Note: the PDK is modified. The flow below ran on IHP SG13G2 with a modified .lib file, in which the cells' delays, pin capacitances and power were randomly rescaled. The results are therefore not those of the original IHP SG13G2. The other PDK files (.lef, .gds, wire RC) are unchanged.

### src/rtl/mem_types_pkg.sv
// Shared memory-subsystem types and sizing constants.
// Holds the snoop request queue depth, its slow-down threshold and the
// packed snoop request record used by the dcache snoop path.
package mem_types_pkg;

  localparam int BLOCK_ADDR_SPACE_WIDTH                 = 26;
  localparam int DCACHE_SNOOP_REQ_Q_DEPTH               = 4;
  localparam int DCACHE_SNOOP_REQ_Q_LOG_DEPTH           = $clog2(DCACHE_SNOOP_REQ_Q_DEPTH);
  localparam int DCACHE_SNOOP_REQ_Q_SLOW_DOWN_THRESHOLD = (3 * DCACHE_SNOOP_REQ_Q_DEPTH) / 4;

  typedef struct packed {
    logic [BLOCK_ADDR_SPACE_WIDTH-1:0] block_addr;
    logic                              exclusive;
  } snoop_req_t;

endpackage

### src/rtl/dcache_snoop_req_q.sv
// Dcache snoop request queue: circular FIFO of snooped block addresses with
// an associative search port and a registered occupancy / slow-down flag.
// Optional build macro DCACHE_SNOOP_REQ_Q_COALESCE_EN: an enqueue that
// matches a live entry merges its exclusive bit instead of allocating.
module dcache_snoop_req_q
  import mem_types_pkg::*;
#(
  parameter int DEPTH               = DCACHE_SNOOP_REQ_Q_DEPTH,
  parameter int ADDR_W              = BLOCK_ADDR_SPACE_WIDTH,
  parameter int SLOW_DOWN_THRESHOLD = DCACHE_SNOOP_REQ_Q_SLOW_DOWN_THRESHOLD
) (
  input  logic                     CLK,
  input  logic                     nRST,
  input  logic                     enq_valid,
  input  logic [ADDR_W-1:0]        enq_block_addr,
  input  logic                     enq_exclusive,
  output logic                     enq_ready,
  output logic                     deq_valid,
  output logic [ADDR_W-1:0]        deq_block_addr,
  output logic                     deq_exclusive,
  input  logic                     deq_ready,
  input  logic [ADDR_W-1:0]        search_block_addr,
  output logic                     search_hit,
  output logic                     search_exclusive,
  output logic [$clog2(DEPTH):0]   count,
  output logic                     slow_down
);

  localparam int LD    = $clog2(DEPTH);
  localparam int CNT_W = LD + 1;

  typedef struct packed {
    logic [ADDR_W-1:0] block_addr;
    logic              exclusive;
  } entry_t;

  entry_t             r_mem [DEPTH];
  logic [LD-1:0]      r_head;
  logic [LD-1:0]      r_tail;
  logic [DEPTH-1:0]   r_valid;
  logic [CNT_W-1:0]   r_count;
  logic               r_slow_down;

  logic               w_full;
  logic               w_enq_fire;
  logic               w_deq_fire;
  logic               w_alloc;
  logic [DEPTH-1:0]   w_coal_match;
  logic [DEPTH-1:0]   w_valid_next;
  logic [CNT_W-1:0]   w_count_next;

  assign w_full         = (r_count == CNT_W'(DEPTH));
  assign deq_valid      = (r_count != {CNT_W{1'b0}});
  assign deq_block_addr = r_mem[r_head].block_addr;
  assign deq_exclusive  = r_mem[r_head].exclusive;
  assign count          = r_count;
  assign slow_down      = r_slow_down;
  assign w_deq_fire     = deq_valid & deq_ready;

`ifdef DCACHE_SNOOP_REQ_Q_COALESCE_EN
  // Find live entries the incoming address can merge into; a head leaving this cycle is not a target.
  always_comb begin
    w_coal_match = {DEPTH{1'b0}};
    for (int i = 0; i < DEPTH; i++) begin
      if (r_valid[i] && (r_mem[i].block_addr == enq_block_addr) &&
          !(w_deq_fire && (r_head == LD'(i)))) begin
        w_coal_match[i] = 1'b1;
      end else begin
        w_coal_match[i] = 1'b0;
      end
    end
  end
`else
  assign w_coal_match = {DEPTH{1'b0}};
`endif

  // A merging enqueue needs no free slot; a dequeue never frees space for this cycle's enqueue.
  assign enq_ready  = ~w_full | (|w_coal_match);
  assign w_enq_fire = enq_valid & enq_ready;
  assign w_alloc    = w_enq_fire & ~(|w_coal_match);

  // Next valid mask and occupancy from this cycle's allocate / dequeue.
  always_comb begin
    w_valid_next = r_valid;
    if (w_deq_fire) begin
      w_valid_next[r_head] = 1'b0;
    end else begin
      w_valid_next[r_head] = r_valid[r_head];
    end
    if (w_alloc) begin
      w_valid_next[r_tail] = 1'b1;
    end else begin
      w_valid_next[r_tail] = w_valid_next[r_tail];
    end
    case ({w_alloc, w_deq_fire})
      2'b10:   w_count_next = r_count + CNT_W'(1'b1);
      2'b01:   w_count_next = r_count - CNT_W'(1'b1);
      default: w_count_next = r_count;
    endcase
  end

  // Associative probe over entries valid at the start of the cycle.
  always_comb begin
    search_hit       = 1'b0;
    search_exclusive = 1'b0;
    for (int i = 0; i < DEPTH; i++) begin
      if (r_valid[i] && (r_mem[i].block_addr == search_block_addr)) begin
        search_hit       = 1'b1;
        search_exclusive = search_exclusive | r_mem[i].exclusive;
      end else begin
        search_hit       = search_hit;
        search_exclusive = search_exclusive;
      end
    end
  end

  // Pointer, valid-bit and occupancy state; reset discards every entry.
  always_ff @(posedge CLK or negedge nRST) begin
    if (!nRST) begin
      r_head      <= {LD{1'b0}};
      r_tail      <= {LD{1'b0}};
      r_valid     <= {DEPTH{1'b0}};
      r_count     <= {CNT_W{1'b0}};
      r_slow_down <= 1'b0;
    end else begin
      if (w_deq_fire) begin
        r_head <= r_head + LD'(1'b1);
      end
      if (w_alloc) begin
        r_tail <= r_tail + LD'(1'b1);
      end
      r_valid     <= w_valid_next;
      r_count     <= w_count_next;
      r_slow_down <= (w_count_next >= CNT_W'(SLOW_DOWN_THRESHOLD));
    end
  end

  // Entry payload storage: written on allocate, exclusive bit merged on coalesce.
  always_ff @(posedge CLK) begin
    for (int i = 0; i < DEPTH; i++) begin
      if (w_alloc && (r_tail == LD'(i))) begin
        r_mem[i].block_addr <= enq_block_addr;
        r_mem[i].exclusive  <= enq_exclusive;
      end else if (w_enq_fire && w_coal_match[i]) begin
        r_mem[i].exclusive  <= r_mem[i].exclusive | enq_exclusive;
      end
    end
  end

endmodule

### config.mk
export PLATFORM = ihp-sg13g2
export DESIGN_NAME = dcache_snoop_req_q
export DESIGN_NICKNAME = d
export VERILOG_FILES = /design/src/rtl/mem_types_pkg.sv /design/src/rtl/dcache_snoop_req_q.sv
export SDC_FILE = /design/constraint.sdc
export NUM_CORES = 1
export LEC_CHECK = 0
export BUFFER_PORTS_ARGS = -buffer_cell sg13g2_buf_1
export CAP_MARGIN = 30
export CELL_PAD_IN_SITES_DETAIL_PLACEMENT = 1
export CELL_PAD_IN_SITES_GLOBAL_PLACEMENT = 1
export CORE_UTILIZATION = 45
export CTS_BUF_LIST = sg13g2_buf_2 sg13g2_buf_4 sg13g2_buf_8
export DETAILED_ROUTE_END_ITERATION = 10
export LIB_FILES = /design/modified/sg13g2_stdcell_typ_1p20V_25C.lib
export PLACE_DENSITY_LB_ADDON = 0.05
export SETUP_SLACK_MARGIN = 0.4
export SYNTH_ARGS = -nofsm -noshare
export SYNTH_HDL_FRONTEND = slang
export SYNTH_SLANG_ARGS = --single-unit
### constraint.sdc
create_clock -name CLK -period 1.4 [get_ports CLK]
set_input_delay 0.14 -clock CLK [delete_from_list [all_inputs] [get_ports CLK]]
set_output_delay 0.14 -clock CLK [all_outputs]
set_load 0.05 [all_outputs]
### ihp-sg13g2_excerpts/config.mk
# From ihp-sg13g2/config.mk (excerpt)
# A value set with ?= is a default, which the design's own settings replace.
export DONT_USE_CELLS += \
sg13g2_lgcp_1 \
sg13g2_sighold \
sg13g2_slgcp_1 \
sg13g2_dfrbp_2
export CORE_MARGIN ?= 17.5
export PLACE_DENSITY ?= 0.65
export MIN_ROUTING_LAYER    ?= Metal2
export MAX_ROUTING_LAYER    ?= Metal5
### ihp-sg13g2_excerpts/tech.lef
# From ihp-sg13g2/lef/sg13g2_tech.lef (excerpt)
LAYER Metal1
  TYPE ROUTING ;
  DIRECTION HORIZONTAL ;
  PITCH 0.42 ;
  WIDTH 0.16 ;
END Metal1
LAYER Metal2
  TYPE ROUTING ;
  DIRECTION VERTICAL ;
  PITCH 0.48 ;
  WIDTH 0.20 ;
END Metal2
LAYER Metal3
  TYPE ROUTING ;
  DIRECTION HORIZONTAL ;
  PITCH 0.42 ;
  WIDTH 0.20 ;
END Metal3
LAYER Metal4
  TYPE ROUTING ;
  DIRECTION VERTICAL ;
  PITCH 0.48 ;
  WIDTH 0.20 ;
END Metal4
LAYER Metal5
  TYPE ROUTING ;
  DIRECTION HORIZONTAL ;
  PITCH 0.42 ;
  WIDTH 0.20 ;
END Metal5
# From ihp-sg13g2/lef/sg13g2_stdcell.lef (excerpt)
SITE CoreSite
  CLASS CORE ;
  SIZE 0.48 BY 3.78 ;
END CoreSite
### ihp-sg13g2_excerpts/setRC.tcl
# From ihp-sg13g2/setRC.tcl (excerpt)
# kohm/um and pF/um, for estimates until the routed wires are extracted.
set_layer_rc -layer Metal2 -resistance 2.53519E-03 -capacitance 1.69121E-04
set_layer_rc -layer Metal3 -resistance 1.54329E-03 -capacitance 1.82832E-04
set_layer_rc -layer Metal4 -resistance 6.31424E-04 -capacitance 1.66454E-04
set_layer_rc -layer Metal5 -resistance 6.84051E-04 -capacitance 8.57431E-05
set_wire_rc -signal -resistance 2.07259E-03 -capacitance 1.73072E-04
set_wire_rc -clock -resistance 2.48603E-03 -capacitance 1.44812E-04
### ihp-sg13g2_excerpts/modified/cells.lib
/* modified .lib (not the original values) */
/* Excerpt of the modified library that the flow read. Cells: for some kinds of gate, the type with
   the most instances after synthesis of run 1. Some cells of the worst setup path after layout of
   run 1 are included. Some of that path's arcs have their delay table, with only the index points
   near the path's slews and loads. Further tables are examples, with their first few index points
   only. Other cells, attributes and tables are omitted. */
/* /design/modified/sg13g2_stdcell_typ_1p20V_25C.lib (modified) */
library (sg13g2_stdcell_typ_1p20V_25C) {
  delay_model : table_lookup;
  capacitive_load_unit (1,pf);
  leakage_power_unit : "1pW";
  time_unit : "1ns";
  voltage_unit : "1V";
  input_threshold_pct_fall : 50;
  input_threshold_pct_rise : 50;
  nom_voltage : 1.2;
  output_threshold_pct_fall : 50;
  output_threshold_pct_rise : 50;
  slew_lower_threshold_pct_fall : 20;
  slew_lower_threshold_pct_rise : 20;
  slew_upper_threshold_pct_fall : 80;
  slew_upper_threshold_pct_rise : 80;
  power_lut_template (POWER_7x7ds1) {
    variable_1 : input_transition_time;
    variable_2 : total_output_net_capacitance;
  }
  lu_table_template (TIMING_DELAY_7x7ds1) {
    variable_1 : input_net_transition;
    variable_2 : total_output_net_capacitance;
  }
  power_lut_template (passive_POWER_7x1ds1) {
    variable_1 : input_transition_time;
  }
  cell (sg13g2_a21oi_1) {
    area : 9.072;
    cell_leakage_power : 88.1473;
    pin (Y) {
      direction : "output";
      function : "!((A1*A2)+B1)";
      max_capacitance : 0.3;
      timing () {
        related_pin : "A1";
        timing_sense : negative_unate;
        timing_type : combinational;
        cell_rise (TIMING_DELAY_7x7ds1) {
          index_1 ("0.0186, 0.0966");
          index_2 ("0.001, 0.0234");
          values ( \
            "0.0572304, 0.218018", \
            "0.0886303, 0.257618" \
          );
        }
      }
    }
    pin (A1) {
      direction : "input";
      capacitance : 0.0030742;
      rise_capacitance : 0.00304564;
      fall_capacitance : 0.00310276;
    }
    pin (A2) {
      direction : "input";
      capacitance : 0.00311048;
      rise_capacitance : 0.00315774;
      fall_capacitance : 0.00306322;
    }
    pin (B1) {
      direction : "input";
      capacitance : 0.00293586;
      rise_capacitance : 0.00300778;
      fall_capacitance : 0.00286395;
    }
  }
  cell (sg13g2_and4_1) {
    area : 14.5152;
    cell_leakage_power : 177.734;
    pin (X) {
      direction : "output";
      function : "(A*B*C*D)";
      max_capacitance : 0.3;
      timing () {
        related_pin : "A";
        timing_sense : positive_unate;
        timing_type : combinational;
        cell_rise (TIMING_DELAY_7x7ds1) {
          index_1 ("0.0186, 0.0966, 0.174");
          index_2 ("0.001, 0.0234, 0.039");
          values ( \
            "0.0910264, 0.15732, 0.193774", \
            "0.115088, 0.18193, 0.21832", \
            "0.13474, 0.202316, 0.238948" \
          );
        }
      }
    }
    pin (A) {
      direction : "input";
      capacitance : 0.00265414;
      rise_capacitance : 0.00263917;
      fall_capacitance : 0.00266912;
    }
    pin (B) {
      direction : "input";
      capacitance : 0.00279528;
      rise_capacitance : 0.00283389;
      fall_capacitance : 0.00275667;
    }
    pin (C) {
      direction : "input";
      capacitance : 0.00279013;
      rise_capacitance : 0.00283917;
      fall_capacitance : 0.0027411;
    }
    pin (D) {
      direction : "input";
      capacitance : 0.00279905;
      rise_capacitance : 0.00285865;
      fall_capacitance : 0.00273943;
    }
  }
  cell (sg13g2_buf_1) {
    area : 7.2576;
    pin (X) {
      direction : "output";
      function : "A";
      max_capacitance : 0.3;
      timing () {
        related_pin : "A";
        timing_sense : positive_unate;
        timing_type : combinational;
        cell_rise (TIMING_DELAY_7x7ds1) {
          index_1 ("0.174, 0.3294");
          index_2 ("0.001, 0.0234, 0.039");
          values ( \
            "0.0830304, 0.136623, 0.171474", \
            "0.106326, 0.162163, 0.196949" \
          );
        }
      }
    }
    pin (A) {
      direction : "input";
      capacitance : 0.00285187;
      rise_capacitance : 0.00288884;
      fall_capacitance : 0.0028149;
    }
  }
  cell (sg13g2_buf_8) {
    area : 23.5872;
    cell_leakage_power : 748.105;
    pin (X) {
      direction : "output";
      function : "A";
      max_capacitance : 2.4;
    }
    pin (A) {
      direction : "input";
      capacitance : 0.0107929;
      rise_capacitance : 0.0109732;
      fall_capacitance : 0.0106126;
    }
  }
  cell (sg13g2_dfrbpq_1) {
    area : 48.9888;
    cell_leakage_power : 709.617;
    pin (Q) {
      direction : "output";
      function : "IQ";
      max_capacitance : 0.3;
      timing () {
        related_pin : "CLK";
        timing_sense : non_unate;
        timing_type : rising_edge;
        cell_rise (TIMING_DELAY_7x7ds1) {
          index_1 ("0.0186, 0.0966");
          index_2 ("0.001, 0.0234, 0.039");
          values ( \
            "0.162564, 0.230418, 0.275467", \
            "0.201638, 0.27009, 0.315259" \
          );
        }
      }
    }
    pin (CLK) {
      direction : "input";
      capacitance : 0.00351749;
      rise_capacitance : 0.00377107;
      fall_capacitance : 0.00322165;
      internal_power () {
        rise_power (passive_POWER_7x1ds1) {
          index_1 ("0.0186, 0.0966");
          values ( \
            "0.00983165, 0.00948784" \
          );
        }
      }
    }
    pin (D) {
      direction : "input";
      capacitance : 0.00180292;
      rise_capacitance : 0.0017901;
      fall_capacitance : 0.00181574;
    }
    pin (RESET_B) {
      direction : "input";
      capacitance : 0.00646006;
      rise_capacitance : 0.00647267;
      fall_capacitance : 0.00644954;
    }
    ff (IQ,IQN) {
      clear : "RESET_B'";
      clocked_on : "CLK";
      next_state : "D";
    }
  }
  cell (sg13g2_inv_1) {
    area : 5.4432;
    cell_leakage_power : 93.8748;
    pin (Y) {
      direction : "output";
      function : "!(A)";
      max_capacitance : 0.3;
      timing () {
        related_pin : "A";
        timing_sense : negative_unate;
        timing_type : combinational;
        cell_rise (TIMING_DELAY_7x7ds1) {
          index_1 ("0.0186, 0.0966, 0.174");
          index_2 ("0.001, 0.0234, 0.039");
          values ( \
            "0.0230325, 0.0950845, 0.143513", \
            "0.0446134, 0.142664, 0.193023", \
            "0.0553944, 0.180354, 0.236585" \
          );
        }
      }
    }
    pin (A) {
      direction : "input";
      capacitance : 0.00275275;
      rise_capacitance : 0.00280243;
      fall_capacitance : 0.00270308;
    }
  }
  cell (sg13g2_mux2_1) {
    area : 18.144;
    cell_leakage_power : 327.631;
    pin (X) {
      direction : "output";
      function : "(!S*A0)+(S*A1)";
      max_capacitance : 0.3;
      timing () {
        related_pin : "A0";
        timing_sense : positive_unate;
        timing_type : combinational;
        cell_rise (TIMING_DELAY_7x7ds1) {
          index_1 ("0.0186, 0.0966");
          index_2 ("0.001, 0.0234");
          values ( \
            "0.0629876, 0.119291", \
            "0.0913016, 0.14787" \
          );
        }
      }
      internal_power () {
        related_pin : "S";
        rise_power (POWER_7x7ds1) {
          index_1 ("0.0186, 0.0966, 0.174");
          index_2 ("0.001, 0.0234, 0.039");
          values ( \
            "0.00580913, 0.00605272, 0.00607032", \
            "0.00575068, 0.00598191, 0.00601928", \
            "0.00573071, 0.00591663, 0.00595605" \
          );
        }
      }
    }
    pin (A0) {
      direction : "input";
      capacitance : 0.00261372;
      rise_capacitance : 0.00265363;
      fall_capacitance : 0.0025738;
    }
    pin (A1) {
      direction : "input";
      capacitance : 0.00271153;
      rise_capacitance : 0.00275129;
      fall_capacitance : 0.00267178;
    }
    pin (S) {
      direction : "input";
      capacitance : 0.00474729;
      rise_capacitance : 0.00479079;
      fall_capacitance : 0.00470379;
    }
  }
  cell (sg13g2_nand4_1) {
    area : 10.8864;
    cell_leakage_power : 66.8474;
    pin (Y) {
      direction : "output";
      function : "!(A*B*C*D)";
      max_capacitance : 0.3;
      timing () {
        related_pin : "D";
        timing_sense : negative_unate;
        timing_type : combinational;
        cell_rise (TIMING_DELAY_7x7ds1) {
          index_1 ("0.0966, 0.174");
          index_2 ("0.0234, 0.039, 0.0648");
          values ( \
            "0.141078, 0.18479, 0.255393", \
            "0.176798, 0.224326, 0.296863" \
          );
        }
      }
    }
    pin (A) {
      direction : "input";
      capacitance : 0.00373234;
      rise_capacitance : 0.00377321;
      fall_capacitance : 0.00369145;
    }
    pin (B) {
      direction : "input";
      capacitance : 0.00391344;
      rise_capacitance : 0.00403907;
      fall_capacitance : 0.0037878;
    }
    pin (C) {
      direction : "input";
      capacitance : 0.00393779;
      rise_capacitance : 0.00407995;
      fall_capacitance : 0.00379564;
    }
    pin (D) {
      direction : "input";
      capacitance : 0.00389914;
      rise_capacitance : 0.00405765;
      fall_capacitance : 0.00374065;
    }
  }
  cell (sg13g2_nor2_1) {
    area : 7.2576;
    pin (Y) {
      direction : "output";
      function : "!(A+B)";
      max_capacitance : 0.3;
      timing () {
        related_pin : "B";
        timing_sense : negative_unate;
        timing_type : combinational;
        cell_rise (TIMING_DELAY_7x7ds1) {
          index_1 ("0.0966, 0.174");
          index_2 ("0.001, 0.0234");
          values ( \
            "0.0577351, 0.201156", \
            "0.0699675, 0.234085" \
          );
        }
      }
    }
    pin (A) {
      direction : "input";
      capacitance : 0.00288865;
      rise_capacitance : 0.00286157;
      fall_capacitance : 0.00291572;
    }
    pin (B) {
      direction : "input";
      capacitance : 0.00277311;
      rise_capacitance : 0.00284313;
      fall_capacitance : 0.00270307;
    }
  }
  cell (sg13g2_nor3_1) {
    area : 9.072;
    cell_leakage_power : 140.724;
    pin (Y) {
      direction : "output";
      function : "!(A+B+C)";
      max_capacitance : 0.3;
    }
    pin (A) {
      direction : "input";
      capacitance : 0.00286043;
      rise_capacitance : 0.00282162;
      fall_capacitance : 0.00289923;
    }
    pin (B) {
      direction : "input";
      capacitance : 0.00287115;
      rise_capacitance : 0.00286202;
      fall_capacitance : 0.00288029;
    }
    pin (C) {
      direction : "input";
      capacitance : 0.00275382;
      rise_capacitance : 0.00282737;
      fall_capacitance : 0.00268027;
    }
  }
  cell (sg13g2_o21ai_1) {
    area : 9.072;
    cell_leakage_power : 121.574;
    pin (Y) {
      direction : "output";
      function : "!((A1+A2)*B1)";
      max_capacitance : 0.3;
      timing () {
        related_pin : "A1";
        timing_sense : negative_unate;
        timing_type : combinational;
        cell_rise (TIMING_DELAY_7x7ds1) {
          index_1 ("0.0186, 0.0966, 0.174");
          index_2 ("0.001, 0.0234");
          values ( \
            "0.0574837, 0.192319", \
            "0.0819995, 0.220188", \
            "0.0979402, 0.244038" \
          );
        }
      }
    }
    pin (A1) {
      direction : "input";
      capacitance : 0.00451788;
      rise_capacitance : 0.004642;
      fall_capacitance : 0.00439375;
    }
    pin (A2) {
      direction : "input";
      capacitance : 0.0044764;
      rise_capacitance : 0.0047269;
      fall_capacitance : 0.0042259;
    }
    pin (B1) {
      direction : "input";
      capacitance : 0.0043009;
      rise_capacitance : 0.00442149;
      fall_capacitance : 0.00418032;
    }
  }
  cell (sg13g2_or3_1) {
    area : 12.7008;
    cell_leakage_power : 92.6615;
    pin (X) {
      direction : "output";
      function : "(A+B+C)";
      max_capacitance : 0.3;
      timing () {
        related_pin : "A";
        timing_sense : positive_unate;
        timing_type : combinational;
        cell_rise (TIMING_DELAY_7x7ds1) {
          index_1 ("0.0186, 0.0966, 0.174");
          index_2 ("0.001, 0.0234");
          values ( \
            "0.0600375, 0.122943", \
            "0.0980611, 0.161334", \
            "0.123912, 0.1882" \
          );
        }
      }
    }
    pin (A) {
      direction : "input";
      capacitance : 0.00267206;
      rise_capacitance : 0.00268295;
      fall_capacitance : 0.00266117;
    }
    pin (B) {
      direction : "input";
      capacitance : 0.00260346;
      rise_capacitance : 0.00264131;
      fall_capacitance : 0.00256561;
    }
    pin (C) {
      direction : "input";
      capacitance : 0.00247517;
      rise_capacitance : 0.00257437;
      fall_capacitance : 0.00237598;
    }
  }
  cell (sg13g2_tiehi) {
    area : 7.2576;
    cell_leakage_power : 62.7114;
    pin (L_HI) {
      direction : "output";
      function : "1";
    }
  }
  cell (sg13g2_xnor2_1) {
    area : 14.5152;
    cell_leakage_power : 185.029;
    pin (Y) {
      direction : "output";
      function : "!(A^B)";
      max_capacitance : 0.3;
      timing () {
        related_pin : "A";
        timing_sense : non_unate;
        timing_type : combinational;
        cell_rise (TIMING_DELAY_7x7ds1) {
          index_1 ("0.0186, 0.0966, 0.174");
          index_2 ("0.001, 0.0234");
          values ( \
            "0.0734347, 0.25166", \
            "0.110616, 0.295087", \
            "0.133714, 0.332595" \
          );
        }
      }
      internal_power () {
        related_pin : "B";
        rise_power (POWER_7x7ds1) {
          index_1 ("0.0186, 0.0966");
          index_2 ("0.001, 0.0234");
          values ( \
            "0.00564781, 0.00562434", \
            "0.0054084, 0.00552034" \
          );
        }
      }
    }
    pin (A) {
      direction : "input";
      capacitance : 0.0069148;
      rise_capacitance : 0.00695563;
      fall_capacitance : 0.00687398;
    }
    pin (B) {
      direction : "input";
      capacitance : 0.00625862;
      rise_capacitance : 0.00628482;
      fall_capacitance : 0.00623242;
    }
  }
}
# results with the modified .lib
==> Word-level counts from Yosys, hierarchy flattened <==
Memories as Yosys holds them, arrays and structs flattened.
Index checks and enable logic that the tools add are counted.
{ "classes": {"n_lt_le_gt_ge": 5, "addsub": 4, "mux": 38, "reduce_logical": 15, "bitwise_logic": 9, "eq_ne": 10} }
{ "op_table": {"columns": ["op", "count"], "rows": [
  ["$eq 26x26->1", 4],
  ["$mux 27", 3],
  ["$reduce_or 27->1", 3],
  ["$mux 1", 23],
  ["$logic_and 1x1->1", 10],
  ["$bwmux 4", 2],
  ["$mux 4", 2],
  ["$eq 2x2->1 const B", 3],
  ["$lt 2x3->1 const B", 2],
  ["$mux 2", 3],
  ["$pmux 3 s2", 1],
  ["$add 2x1->2 const B", 2],
  ["$and 4x4->4", 1],
  ["$bmux 1 s2", 2],
  ["$demux 1 s2", 2],
  ["$eq 2x1->1 const B", 2],
  ["$ge 2x1->1 const B", 2],
  ["$not 4->4", 1],
  ["$or 4x4->4", 1],
  ["$add 3x1->3 const B", 1],
  ["$eq 3x3->1 const B", 1],
  ["$ge 3x2->1 const B", 1],
  ["$or 1x1->1", 3],
  ["$reduce_bool 3->1", 1],
  ["other kinds (4)", 5]
]} }
{ "totals": {"out_inout_bits": 35, "reg_bits": 12, "input_bits": 57, "n_memories": 1, "ram_bits": 108, "word_cells": 87} }
{ "memory_table": {"columns": ["memory", "depth", "width", "rd", "rd_clocked_by_memory_dff", "wr", "line", "source"], "rows": [
  ["r_mem", 4, 27, 5, 0, 1, "dcache_snoop_req_q.sv:37", "entry_t r_mem [DEPTH];"]
]} }

==> Logic depth before layout (Yosys ltp) <==
Gate-level depths: netlist of run 1.
{ "logic_depth": {"depth_word": 11, "ltp_mapped": 8, "ltp_nobuf": 5} }

==> Worst setup path before layout of run 1 <==
Ideal clock, no wire load.
{ "synth_path": {"path_kind": "register -> register", "startpoint": "register r_count[0], in the netlist count[0]", "endpoint": "memory r_mem[0][23] in the netlist's numbering", "path_buffers": 3, "setup_time_ns": 0.125, "required_ns": 1.275, "arrival_time_ns": 1.232, "path_slack_ns": 0.044, "period_less_slack_ns": 1.356, "stages_incl_launch_ff": 9, "path_cell_list": "dfrbpq_1 > buf_8 > nor2_2 > a21oi_2 > nor2b_2 > nor2b_2 > buf_8 > buf_16 > mux2_1"} }
{ "synth_between": {"elab_chain_cells": 10, "elab_cells_between_ends": 26, "cone_classes": "1 x eq/ne; 16 x mux; 2 x bitwise; 7 x reduce/logical"} }
{ "synth_rtl": {"columns": ["element", "line", "source"], "rows": [
  ["from (decl)", "dcache_snoop_req_q.sv:41", "logic [CNT_W-1:0] r_count;"],
  ["from (signal assigned)", "dcache_snoop_req_q.sv:123", "r_count <= {CNT_W{1'b0}};"],
  ["from (signal assigned)", "dcache_snoop_req_q.sv:133", "r_count <= w_count_next;"],
  ["$eq 3x3->1 *", "dcache_snoop_req_q.sv:52", "assign w_full = (r_count == CNT_W'(DEPTH));"],
  ["$not 1->1 *", "dcache_snoop_req_q.sv:78", "assign enq_ready = ~w_full | (|w_coal_match);"],
  ["$and 1x1->1 *", "dcache_snoop_req_q.sv:79", "assign w_enq_fire = enq_valid & enq_ready;"],
  ["$logic_and 1x1->1", "dcache_snoop_req_q.sv:141", "if (w_alloc && (r_tail == LD'(i))) begin"],
  ["$mux 1", "dcache_snoop_req_q.sv:141", null],
  ["$mux 1 (implied by the code)", "dcache_snoop_req_q.sv:142, dcache_snoop_req_q.sv:143", null],
  ["$reduce_or 27->1 (no line)", null, null],
  ["$mux 2 (no line) or $mux 1 (tied branches) (3 in a row)", null, null],
  ["to (decl)", "dcache_snoop_req_q.sv:37", null]
]} }
Every way passes the cells marked *; elsewhere a longest branch is shown, timed or not.

==> Cells and area after synthesis of run 1, for the excerpt's cell types <==
{ "synth_cell_usage": {"columns": ["lib_cell", "count", "total_area_um2"], "rows": [
  ["dfrbpq_1", 120, 5878.7],
  ["xnor2_1", 97, 1408.0],
  ["mux2_1", 92, 1669.2],
  ["nand4_1", 30, 326.6],
  ["nor3_1", 8, 72.6],
  ["buf_8", 7, 165.1],
  ["buf_1", 6, 43.5],
  ["nor2_1", 6, 43.5],
  ["inv_1", 6, 32.7],
  ["a21oi_1", 5, 45.4],
  ["o21ai_1", 4, 36.3],
  ["and4_1", 1, 14.5],
  ["or3_1", 1, 12.7],
  ["tiehi", 1, 7.3],
  ["other types (16)", 88, 1934.2],
  ["total", 472, 11690.2]
]} }

==> Slew, load and delay along the final worst setup path of run 1 <==
With extracted wires. A load is pins plus wire; the timer also models wire resistance, so a delay can differ from the table's value at that load.
{ "layout_path_start": {"path_kind": "register -> output", "launch_clock_arrival_ns": 0.2517} }
{ "layout_arcs": {"columns": ["lib_cell", "arc", "edge_in_out", "wire_delay_in_ns", "input_transition_ns", "output_load_pF", "cell_delay_ns"], "rows": [
  ["dfrbpq_1", "CLK to Q", "rise to rise", 0.0000, 0.0193, 0.0199, 0.2201],
  ["xnor2_1", "A to Y", "rise to rise", 0.0002, 0.0918, 0.0132, 0.2080],
  ["buf_1", "A to X", "rise to rise", 0.0003, 0.1935, 0.0082, 0.1031],
  ["nand4_1", "C to Y", "rise to fall", 0.0001, 0.0377, 0.0090, 0.1466],
  ["nor2_1", "B to Y", "fall to rise", 0.0001, 0.1357, 0.0168, 0.1719],
  ["nand4_1", "C to Y", "rise to fall", 0.0003, 0.1642, 0.0048, 0.1498],
  ["nand4_1", "D to Y", "fall to rise", 0.0000, 0.1080, 0.0240, 0.1477],
  ["buf_8", "A to X", "rise to rise", 0.0008, 0.1239, 0.0518, 0.0979]
]} }
{ "layout_path_end": {"arrival_time_ns": 1.4993, "required_ns": 1.2600, "path_slack_ns": -0.2393} }

# results with the modified .lib
==> impl_results.md, run 1 <==
* First-pass GRT wire length at 42,400 um
* Vias in the first global route at 5,305
* Routed vias/inst at 5.82
* RSZ-0062 raised after global routing: yes
* Num CTS Buffers at 49
* Register bit total from synthesis at 120
* Seq. cell area at 0.00593 mm2
* Finished layout cell area at 0.0167 mm2
* Die span in x at 196 um
* Synthesized area at 0.0117 mm2
* Nets@finish at 868
* Worst reg2reg path endpoint: r_mem[1][15]
* Die ar. at 0.0385 mm2
* Min setup slack post-route at -0.239 ns
* Share of cells above drive strength 1 at 26.5%
* Core area at 0.0255 mm2
* Fin crit share at 117%
* Leak pwr at 716 nW
* GPL Wtd Cong at 0.491
* Die height at 196 um
* Diode count at 0
* Std cell rows at 42
* Crit path largest cell delay at 0.22 ns
* Initial antenna violation count at 0
* Switch share at 37.4%
* Clk pwr share at 17.1%
* Drt wl/cell at 35.1 um
* Sequential share of power at 40.4%
* Final wirelength at 28,800 um
* Critical Path RT at 1.26 ns
* Status: finished with violations
* Cell family with most CP delay: simple AND/OR/NAND/NOR gates
* Hold Buf Count CTS at 0
* Cell count after synthesis at 472
* GRT busiest layer: Metal2
* Netlist cell types at 30
* Hold crit path type: primary input to flip-flop
* Total number of vias at 4,783
* Worst-Skew Late Latency at 0.25 ns
* Synthesis Warnings at 1
* GR Util Metal2 at 26.3%
* Fmax at 0.610 GHz
* Fill cell count at 1,418
* Seq/Total Area, Yosys at 50.3%
* WHS Endpoint: r_mem[2][20]
* Reg2Reg Launch Point: count[1]
* Worst slew pin tran at 0.282 ns
* Multi-input gate area at 0.00549 mm2
* Post-DP HPWL at 20,900 um
* WHS Path Cells at 2
* Failing checks: fanout limit, setup timing
* Max_slew headroom at 88.8%
* Max Slew Vio Count at 0
* Setup Viol. Count Final at 2
* Hold_sp: enq_block_addr[19]
* Longest Clk Path Bufs at 3
* GRT Metal3 Usage at 15.3%
* Reg clk slew, reported paths at 0.02 ns
* Largest net degree at the start of global routing at 17
* Max_cap viols at 0
* DP Area at 0.0134 mm2
* P_sw at 0.00693 W
* Crit path launch: r_mem[3][9]
* All-Layer GR Usage at 10.2%
* DR iter-0 viols at 243
* Crit. End Element: primary output
* Grt ovf at 0
* Critical-path cell list: xnor2_1, buf_1, nand4_1, nor2_1, nand4_1, nand4_1, buf_8
* Post-route ant nets at 0
* Final setup skew at 0.00430 ns
* CTS tree: built
* Well Taps at 0
* Avg Cell Area, Syn at 24.8 um2
* Critical path's slowest cell: dfrbpq_1
* Initial DRT Pass Iterations at 4
* Pins over their fanout limit at 1
* CP Buf/Inv Count at 2
* Internal cell power at 0.0116 W
* Hold slack at 0.0770 ns
* Initial core utilization at 45.8%
* Pwr dens at 1110 mW/mm2
* Fin crit period at 1.64 ns
* Final Hold Fails at 0
* Slack of the worst reg-to-reg path at 0.27 ns
* TritonCTS sink count at 120
* Root buf cell: buf_8
* IO Count at 92
* Crit-path max FO at 3
* Combinational share of power at 42.5%
* DRC Markers at 0
* Worst Setup Start Kind: flip-flop
* CTS H-tree depth at 5
* Port bufs at 91
* CP arrival at 1.50 ns
* Crit-path most repeated cell: nand4_1
* VDD IR-drop max at 8.18 mV
* GR Layer Usage Metal4 at 0.265%
* Critical path class: flip-flop to primary output
* Worst Reg-to-Reg Cells at 8
* Syn-to-layout area delta at 42.7%
worst max-delay path by stage:
stage                       endpoint  slack, ns  depth (start not counted)
finish              search_exclusive      -0.24                          7
CTS                 search_exclusive      -0.25                          6
detailed placement  search_exclusive      -0.11                          7
global route        search_exclusive      -0.38                          6
floorplan               r_mem[0][23]       0.16                          8
global placement    search_exclusive      -0.11                          7
registers in the layout, indices dropped and copies added (netlist names):
name,cells
r_tail,2
slow_down,1
r_head,2
r_valid,4
r_mem,108
count,3
metrics by stage:
step | worst slack [ns] | power (W) | util [%] | setup TNS [ns] | std cells
finish | -0.239 | 0.0185 | 65.3 | -0.461 | 822
global route | -0.382 | 0.0194 | 65.3 | -0.720 | 822
CTS | -0.250 | 0.0184 | 64.1 | -0.475 | 808
detailed placement | -0.106 | 0.0134 | 52.6 | -0.185 | 708
global placement | -0.115 | 0.0133 | 52.6 | -0.200 | 708
floorplan | 0.157 | 0.0115 | - | 0 | 579
cells in the mapped netlist:
library cell / instances / area, um2
nor3_1: 8 / 72.6
nor2_1: 6 / 43.5
buf_1: 6 / 43.5
nand2_1: 5 / 36.3
mux2_1: 92 / 1670
buf_2: 4 / 36.3
buf_16: 2 / 90.7
mux2_2: 16 / 319
dfrbpq_1: 120 / 5880
nor4_1: 4 / 43.5
mux4_1: 27 / 1030
or2_2: 1 / 10.9
nor2b_2: 2 / 25.4
o21ai_1: 4 / 36.3
nor2_2: 1 / 10.9
a21oi_1: 5 / 45.4
nand4_1: 30 / 327
buf_4: 2 / 29.0
xnor2_1: 97 / 1410
nand3_1: 6 / 54.4
a21o_1: 1 / 12.7
tiehi: 1 / 7.26
or3_1: 1 / 12.7
nand2b_1: 1 / 9.07
inv_1: 6 / 32.7
a21oi_2: 1 / 14.5
and2_1: 1 / 9.07
and4_1: 1 / 14.5
buf_8: 7 / 165
xor2_1: 14 / 203
per-layer routing:
layer	wire, um	vias up
Metal4	819	0
Metal1	-	2432
Metal5	0	-
Metal3	12200	86
Metal2	15800	2265
final cells by class:
cell class | instances | share of cell area, %
sequential | 120 | 35.6
multi-input combinational | 324 | 32.9
timing repair buffer | 202 | 19.1
clock buffer | 57 | 7.36
tie | 108 | 4.70
inverter | 6 | 0.228
clock inverter | 5 | 0.163
cell usage in the layout (no fill, tap or decap), types with 2 or more instances in the layout:
cell type  instances
nand4_1           30
dfrbpq_2          29
inv_1             10
nand3_1            6
xnor2_1           97
nor2_1             6
buf_2             26
mux2_2            16
buf_4              3
nand2_1            2
nor3_2             2
tiehi            108
buf_8            109
o21ai_1            4
mux4_1            27
mux2_1            92
nor3_1             6
buf_1            103
dfrbpq_1          91
nor2b_2            2
xor2_1            14
nor4_2             4
nand2_2            3
buf_16            18
a21oi_1            4
a21oi_2            2
cells by family (layout without fill, tap and decap cells):
| group | count (synthesis) | in the layout | share of synthesized area, % |
|---|---|---|---|
| buf+inv | 27 | 270 | 3.40 |
| mux | 135 | 135 | 25.8 |
| compound gates | 11 | 11 | 0.931 |
| simple gates | 67 | 67 | 5.73 |
| xor+xnor | 111 | 111 | 13.8 |
| other cells | 1 | 108 | 0.0621 |
| flops | 120 | 120 | 50.3 |
power groups by stage:
stage | combinational, W | clock, W | sequential [W]
floorplan | 0.00432 | 0 | 0.00718
global placement | 0.00580 | 0 | 0.00746
detailed placement | 0.00584 | 0 | 0.00752
CTS | 0.00774 | 0.00319 | 0.00747
global route | 0.00839 | 0.00340 | 0.00765
finish | 0.00788 | 0.00316 | 0.00749
repair_timing:
item                       CTS  global route
setup endpoints to repair  138           145
setup buffers               38            14
gates resized for setup    198            21
pin swaps                   18            11
Power figures use the tool's default switching activity.
==> run 2: changes to the inputs <==
Settings changed: CORE_UTILIZATION 45 to 50.
# results with the modified .lib
==> run 2 against run 1 <==
Cell count increased by 1.2%. The flow still finishes with violations (fanout limit, setup timing). Hold slack got worse by 0.0013 ns. Die area down 8.3%. Clock power about the same. Flip-flop and latch count is the same. Count of clock-buffer cells in the layout stayed put. Combinational power rose by 2%. First-iteration DRC count is 49% higher. Setup slack lost 0.080 ns. Power increased by 0.94%. Via count is 5.1% higher.
==> impl_results.md, run 2 (synthesis gave the netlist of run 1 again) <==
* Cell family with most CP delay: simple AND/OR/NAND/NOR gates (unchanged)
* Post-route ant nets at 0 (unchanged)
* Fin util at 72.7% (was 65.3%)
* Die height at 188 um (was 196 um)
* Nets@finish at 880 (was 868)
* Fill cell count at 1,216 (was 1,418)
* Crit-path max FO at 3 (unchanged)
* Pins over their fanout limit at 1 (unchanged)
* Drt wl/cell at 37.3 um (was 35.1 um)
* DR iter-0 viols at 361 (was 243)
* Max Slew Vio Count at 0 (unchanged)
* Internal cell power at 0.0116 W (about the same)
* CTS tree: built (unchanged)
* Combinational share of power at 42.8% (was 42.5%)
* Worst slew pin tran at 0.326 ns (was 0.282 ns)
* RSZ-0062 raised after global routing: yes (unchanged)
* Worst-Skew Late Latency at 0.26 ns (was 0.25 ns)
* Crit-path most repeated cell: nand4_1 (unchanged)
* Worst Setup Start Kind: flip-flop (unchanged)
* Wl on Metal2 at 17,700 um (was 15,800 um)
* Switch share at 37.9% (was 37.4%)
* Die span in x at 188 um (was 196 um)
* Leak pwr at 542 nW (was 716 nW)
* Std cell rows at 40 (was 42)
* Root buf cell: buf_8 (unchanged)
* Routed vias/inst at 6.04 (was 5.82)
* Longest Clk Path Bufs at 3 (unchanged)
* Setup Viol. Count Final at 2 (unchanged)
* Sequential share of power at 40.4% (about the same)
* Initial core utilization at 50.7% (was 45.8%)
* Grt ovf at 0 (unchanged)
* Multi-input gate area at 0.00549 mm2 (about the same)
* Largest net degree at the start of global routing at 17 (unchanged)
* Initial DRT Pass Iterations at 4 (unchanged)
* VDD IR-drop max at 10.4 mV (was 8.18 mV)
* Status: finished with violations (unchanged)
* Largest register FFs at 108 (unchanged)
* Fin crit share at 123% (was 117%)
* Syn-to-layout area delta at 43.5% (was 42.7%)
* Vias in the first global route at 5,482 (was 5,305)
* Well Taps at 0 (unchanged)
* Reg clk slew, reported paths at 0.02 ns (about the same)
* Die ar. at 0.0353 mm2 (was 0.0385 mm2)
* Fmax at 0.582 GHz (was 0.610 GHz)
* P_sw at 0.00710 W (was 0.00693 W)
* CP Buf/Inv Count at 2 (unchanged)
* Top reg by flops: r_mem (unchanged)
* Commonest cells after routing, fill and taps aside: 118 x buf_1, 108 x tiehi, 107 x buf_8, 97 x xnor2_1, 92 x mux2_1 (was 109 x buf_8, 108 x tiehi, 103 x buf_1, 97 x xnor2_1, 92 x mux2_1)
* First-pass GRT wire length at 42,900 um (was 42,400 um)
* Max_cap viols at 0 (unchanged)
* Core area at 0.0231 mm2 (was 0.0255 mm2)
* DP Area at 0.0134 mm2 (about the same)
* Min setup slack post-route at -0.319 ns (was -0.239 ns)
* Routed wl Metal4 at 787 um (was 819 um)
* DRC Markers at 0 (unchanged)
* Clk pwr share at 16.8% (was 17.1%)
* Diode count at 0 (unchanged)
* Hold crit path type: primary input to flip-flop (unchanged)
* Tot Pwr at 0.0187 W (was 0.0185 W)
* Seq. cell area at 0.00594 mm2 (was 0.00593 mm2)
* Num CTS Buffers at 49 (unchanged)
* TritonCTS sink count at 120 (unchanged)
* Commonest non-fill, non-tap cell in the layout: buf_1 (was buf_8)
* Critical path class: flip-flop to primary output (unchanged)
* Crit. End Element: primary output (unchanged)
* GPL Wtd Cong at 0.515 (was 0.491)
* Metal3 WL at 12,500 um (was 12,200 um)
* IO Count at 92 (unchanged)
* Crit path largest cell delay at 0.25 ns (was 0.22 ns)
* CP arrival at 1.58 ns (was 1.50 ns)
* Initial antenna violation count at 0 (unchanged)
* Max_slew headroom at 87.0% (was 88.8%)
* Post-DP HPWL at 20,500 um (was 20,900 um)
* Final Hold Fails at 0 (unchanged)
* Fin crit period at 1.72 ns (was 1.64 ns)
* Final wirelength at 31,000 um (was 28,800 um)
* Port bufs at 91 (unchanged)
* Share of cells above drive strength 1 at 26.3% (was 26.5%)
* Critical path's slowest cell: nor4_2 (was dfrbpq_1)
* Critical-path cell list: xnor2_1, buf_1, nand4_1, nor4_2, nand4_1, nand4_1, buf_8 (was xnor2_1, buf_1, nand4_1, nor2_1, nand4_1, nand4_1, buf_8)
* Final setup skew at 0.00537 ns (was 0.00430 ns)
* Total number of vias at 5,028 (was 4,783)
* Pwr dens at 1120 mW/mm2 (was 1110 mW/mm2)
* Hold Buf Count CTS at 0 (unchanged)
* Failing checks: fanout limit, setup timing (unchanged)
* All-Layer GR Usage at 11.1% (was 10.2%)
* Finished layout cell area at 0.0168 mm2 (was 0.0167 mm2)
* CTS H-tree depth at 5 (unchanged)
* Critical Path RT at 1.26 ns (about the same)
run 2: changes by cell type in the layout (fill, tap and decap cells not counted), sizes merged:
cell  delta
inv      -2
buf     +12
run 2: final cells by class:
type	instances	share of cell area, %
Sequential cell	120	35.4
Inverter	6	0.206
Timing Repair Buffer	214	19.6
Clock inverter	3	0.0974
Multi-Input combinational cell	324	32.7
Clock buffer	57	7.32
Tie cell	108	4.67
run 2: repair_timing:
action,in CTS,in global routing
resized for setup,174,46
setup buffers,43,15
endpoints found under the setup margin,143,148
pin swaps,15,21
run 2: power groups by stage:
| stage | registers [W] | logic (W) | clock network (W) |
|---|---|---|---|
| finish | 0.00756 | 0.00800 | 0.00314 |
| global route | 0.00770 | 0.00845 | 0.00334 |
| floorplan | 0.00718 | 0.00432 | 0 |
| detailed placement | 0.00751 | 0.00580 | 0 |
| global placement | 0.00744 | 0.00574 | 0 |
| CTS | 0.00747 | 0.00753 | 0.00314 |
run 2: worst paths after layout:
path | slack (ns) | cells past startpoint | endpoint | start
worst max-delay path | -0.32 | 7 | search_exclusive | r_mem[2][14]
worst min-delay path | 0.08 | 2 | r_mem[2][3] | enq_block_addr[2]
worst max register to register | 0.27 | 7 | r_mem[0][5] | count[0]
worst min register to register | 0.32 | 1 | r_mem[3][18] | r_mem[3][18]
max in group asynchronous | 0.98 | 2 | r_valid[1] | nRST
min in group asynchronous | 0.14 | 1 | count[0] | nRST
run 2: through the flow:
step | worst slack, ns | setup TNS (ns) | cells | hold slack (ns)
floorplan | 0.157 | 0 | 579 | 0.241
global placement | -0.0541 | -0.0625 | 714 | 0.304
detailed placement | -0.0830 | -0.0921 | 714 | 0.306
CTS | -0.274 | -0.506 | 817 | 0.0554
global route | -0.402 | -0.781 | 832 | 0.0551
finish | -0.319 | -0.621 | 832 | 0.0756
run 2: metal layers:
layer | GRT usage [%] | share of wire [%] | up-vias
Metal5 | 0 | 0 | -
Metal4 | 0.377 | 2.5 | 0
Metal3 | 16.0 | 40 | 103
Metal2 | 29.7 | 57 | 2477
Metal1 | - | - | 2448
==> run 3: changes to the inputs <==
Settings changed: SETUP_SLACK_MARGIN 0.4 to unset.
# results with the modified .lib
==> run 3 against run 2 <==
The run still ends with fanout limit, setup timing unresolved. Clock power is essentially flat. Register-to-register slack worse by 0.14 ns. Via count fell by 9.5%. Combinational power fell by 28%. Flip-flop and latch count is the same.
==> impl_results.md, run 3 (synthesis gave the netlist of run 1 again) <==
* RSZ-0062 raised after global routing: yes (unchanged)
* Fill cell count at 1,361 (was 1,216)
* Critical path's slowest cell: xnor2_1 (was nor4_2)
* GPL Wtd Cong at 0.530 (was 0.515)
* TritonCTS sink count at 120 (unchanged)
* Reg clk slew, reported paths at 0.02 ns (about the same)
* Vias in the first global route at 5,164 (was 5,482)
* Failing checks: fanout limit, setup timing (unchanged)
* First-pass GRT wire length at 40,400 um (was 42,900 um)
* Die height at 188 um (unchanged)
* Drt wl/cell at 34.1 um (was 37.3 um)
* Nets@finish at 836 (was 880)
* Diode count at 0 (unchanged)
* Max Slew Vio Count at 0 (unchanged)
* Fin crit period at 1.72 ns (about the same)
* Well Taps at 0 (unchanged)
* Hold crit path type: primary input to flip-flop (unchanged)
* Std cell rows at 40 (unchanged)
* Commonest cells after routing, fill and taps aside: 148 x buf_1, 119 x dfrbpq_1, 108 x tiehi, 97 x xnor2_1, 92 x mux2_1 (was 118 x buf_1, 108 x tiehi, 107 x buf_8, 97 x xnor2_1, 92 x mux2_1)
* Post-DP HPWL at 20,800 um (was 20,500 um)
* Fin util at 63.7% (was 72.7%)
* CTS tree: built (unchanged)
* IO Count at 92 (unchanged)
* Setup Viol. Count Final at 2 (unchanged)
* Critical path class: flip-flop to primary output (unchanged)
* Crit-path most repeated cell: nand4_1 (unchanged)
* Longest Clk Path Bufs at 3 (unchanged)
* Leak pwr at 626 nW (was 542 nW)
* Grt ovf at 0 (unchanged)
* CP arrival at 1.58 ns (about the same)
* Initial core utilization at 50.7% (unchanged)
* CTS H-tree depth at 5 (unchanged)
* Min setup slack post-route at -0.322 ns (was -0.319 ns)
* Reg2Reg Launch Point: count[0] (unchanged)
* Max_cap viols at 0 (unchanged)
* Critical Path RT at 1.26 ns (about the same)
* DR iter-0 viols at 201 (was 361)
* Worst Setup Start Kind: flip-flop (unchanged)
* Share of cells above drive strength 1 at 13.2% (was 26.3%)
* Syn-to-layout area delta at 25.7% (was 43.5%)
* Final Hold Fails at 0 (unchanged)
* Total number of vias at 4,549 (was 5,028)
* Critical-path cell list: xnor2_1, nand4_1, nor4_2, buf_2, nand4_1, nand4_1, buf_8 (was xnor2_1, buf_1, nand4_1, nor4_2, nand4_1, nand4_1, buf_8)
* Crit-path max FO at 3 (unchanged)
* Largest register FFs at 108 (unchanged)
* Core area at 0.0231 mm2 (unchanged)
* Pwr dens at 1110 mW/mm2 (was 1120 mW/mm2)
* Status: finished with violations (unchanged)
* Fmax at 0.581 GHz (was 0.582 GHz)
* Final setup skew at 0.00288 ns (was 0.00537 ns)
* Fin crit share at 123% (about the same)
* Post-route ant nets at 0 (unchanged)
* Die ar. at 0.0353 mm2 (unchanged)
* Worst Reg-to-Reg Cells at 7 (unchanged)
* Crit. End Element: primary output (unchanged)
* Final wirelength at 26,700 um (was 31,000 um)
* WHS Endpoint: r_mem[3][22] (was r_mem[2][3])
* Crit path largest cell delay at 0.28 ns (was 0.25 ns)
* Worst-Skew Late Latency at 0.25 ns (was 0.26 ns)
* Num CTS Buffers at 49 (unchanged)
* Largest net degree at the start of global routing at 17 (unchanged)
* Pins over their fanout limit at 1 (unchanged)
* Die span in x at 188 um (unchanged)
* Commonest non-fill, non-tap cell in the layout: buf_1 (unchanged)
* All-Layer GR Usage at 10.4% (was 11.1%)
* Top reg by flops: r_mem (unchanged)
* DRC Markers at 0 (unchanged)
* Tot Pwr at 0.0163 W (was 0.0187 W)
* Initial DRT Pass Iterations at 4 (unchanged)
* Hold Buf Count CTS at 0 (unchanged)
* Hold_sp: enq_block_addr[21] (was enq_block_addr[2])
* Port bufs at 91 (unchanged)
* Initial antenna violation count at 0 (unchanged)
* WHS Path Cells at 2 (unchanged)
* Worst reg2reg path endpoint: r_mem[0][12] (was r_mem[0][5])
* Root buf cell: buf_8 (unchanged)
* Worst slew pin tran at 0.306 ns (was 0.326 ns)
* VDD IR-drop max at 10.6 mV (was 10.4 mV)
* Routed vias/inst at 5.79 (was 6.04)
* Slack of the worst reg-to-reg path at 0.13 ns (was 0.27 ns)
* Max_slew headroom at 87.8% (was 87.0%)
==> run 3: cell count changes in the layout (fill, tap and decap cells not counted), sizes merged <==
cell / before / now
buf: 271 / 227
inv: 9 / 6
==> run 3: cell type report <==
type,count,area (um2),area share (%)
flip-flops and latches,120,5880,40.0
multi-input cells,324,5430,37.0
repair buffers,170,1330,9.08
clock buffers,57,1230,8.36
tie cells,108,784,5.34
inverters,6,32.7,0.222
==> run 3: metrics by stage <==
stage	setup TNS [ns]	instance area [um2]	setup slack [ns]	instances	hold WS (ns)
finish	-0.623	14700	-0.322	785	0.0738
global route	-0.791	14700	-0.410	785	0.0539
CTS	-0.646	14700	-0.335	785	0.0548
detailed placement	-0.308	13400	-0.190	727	0.309
global placement	-0.204	13400	-0.125	727	0.302
floorplan	0	12500	0.0437	579	0.241
==> run 3: worst max-delay path by stage <==
stage / startpoint / slack [ns] / cells past startpoint / endpoint
after floorplan: count[0] / 0.04 / 8 / r_mem[0][23]
after global placement: search_block_addr[2] / -0.12 / 8 / search_exclusive
after detailed placement: search_block_addr[2] / -0.19 / 8 / search_exclusive
after CTS: r_mem[1][3] / -0.34 / 7 / search_exclusive
after global routing: r_mem[1][3] / -0.41 / 7 / search_exclusive
final: r_mem[1][3] / -0.32 / 7 / search_exclusive
==> run 3: worst max-delay path: cells and delay by family, from the launching register on <==
| family | cells | cell delay (ns) |
|---|---|---|
| simple gates | 4 | 0.67 |
| xor+xnor | 1 | 0.28 |
| flops | 1 | 0.20 |
| buf+inv | 2 | 0.19 |
==> run 3: report_power, final <==
| group | total [W] | internal (W) | switching [W] |
|---|---|---|---|
| Combinational | 0.00580 | 0.00212 | 0.00368 |
| Clock | 0.00311 | 0.00166 | 0.00145 |
| Sequential | 0.00744 | 0.00628 | 0.00116 |
==> run 3: routing by layer <==
layer	vias to the layer above	part of all wire (%)	GRT usage, %	routed length [um]
Metal4	6	1.8	0.176	477
Metal1	2360	-	-	-
Metal2	2108	56	27.1	15000
Metal3	75	42	15.7	11200
Metal5	-	0.19	0.0294	50
==> run 3: what timing repair did <==
item	in CTS	in global routing
pin swaps	5	3
setup buffers	1	0
endpoints found under the setup margin	2	9
resized for setup	1	5
gates cloned	0	0
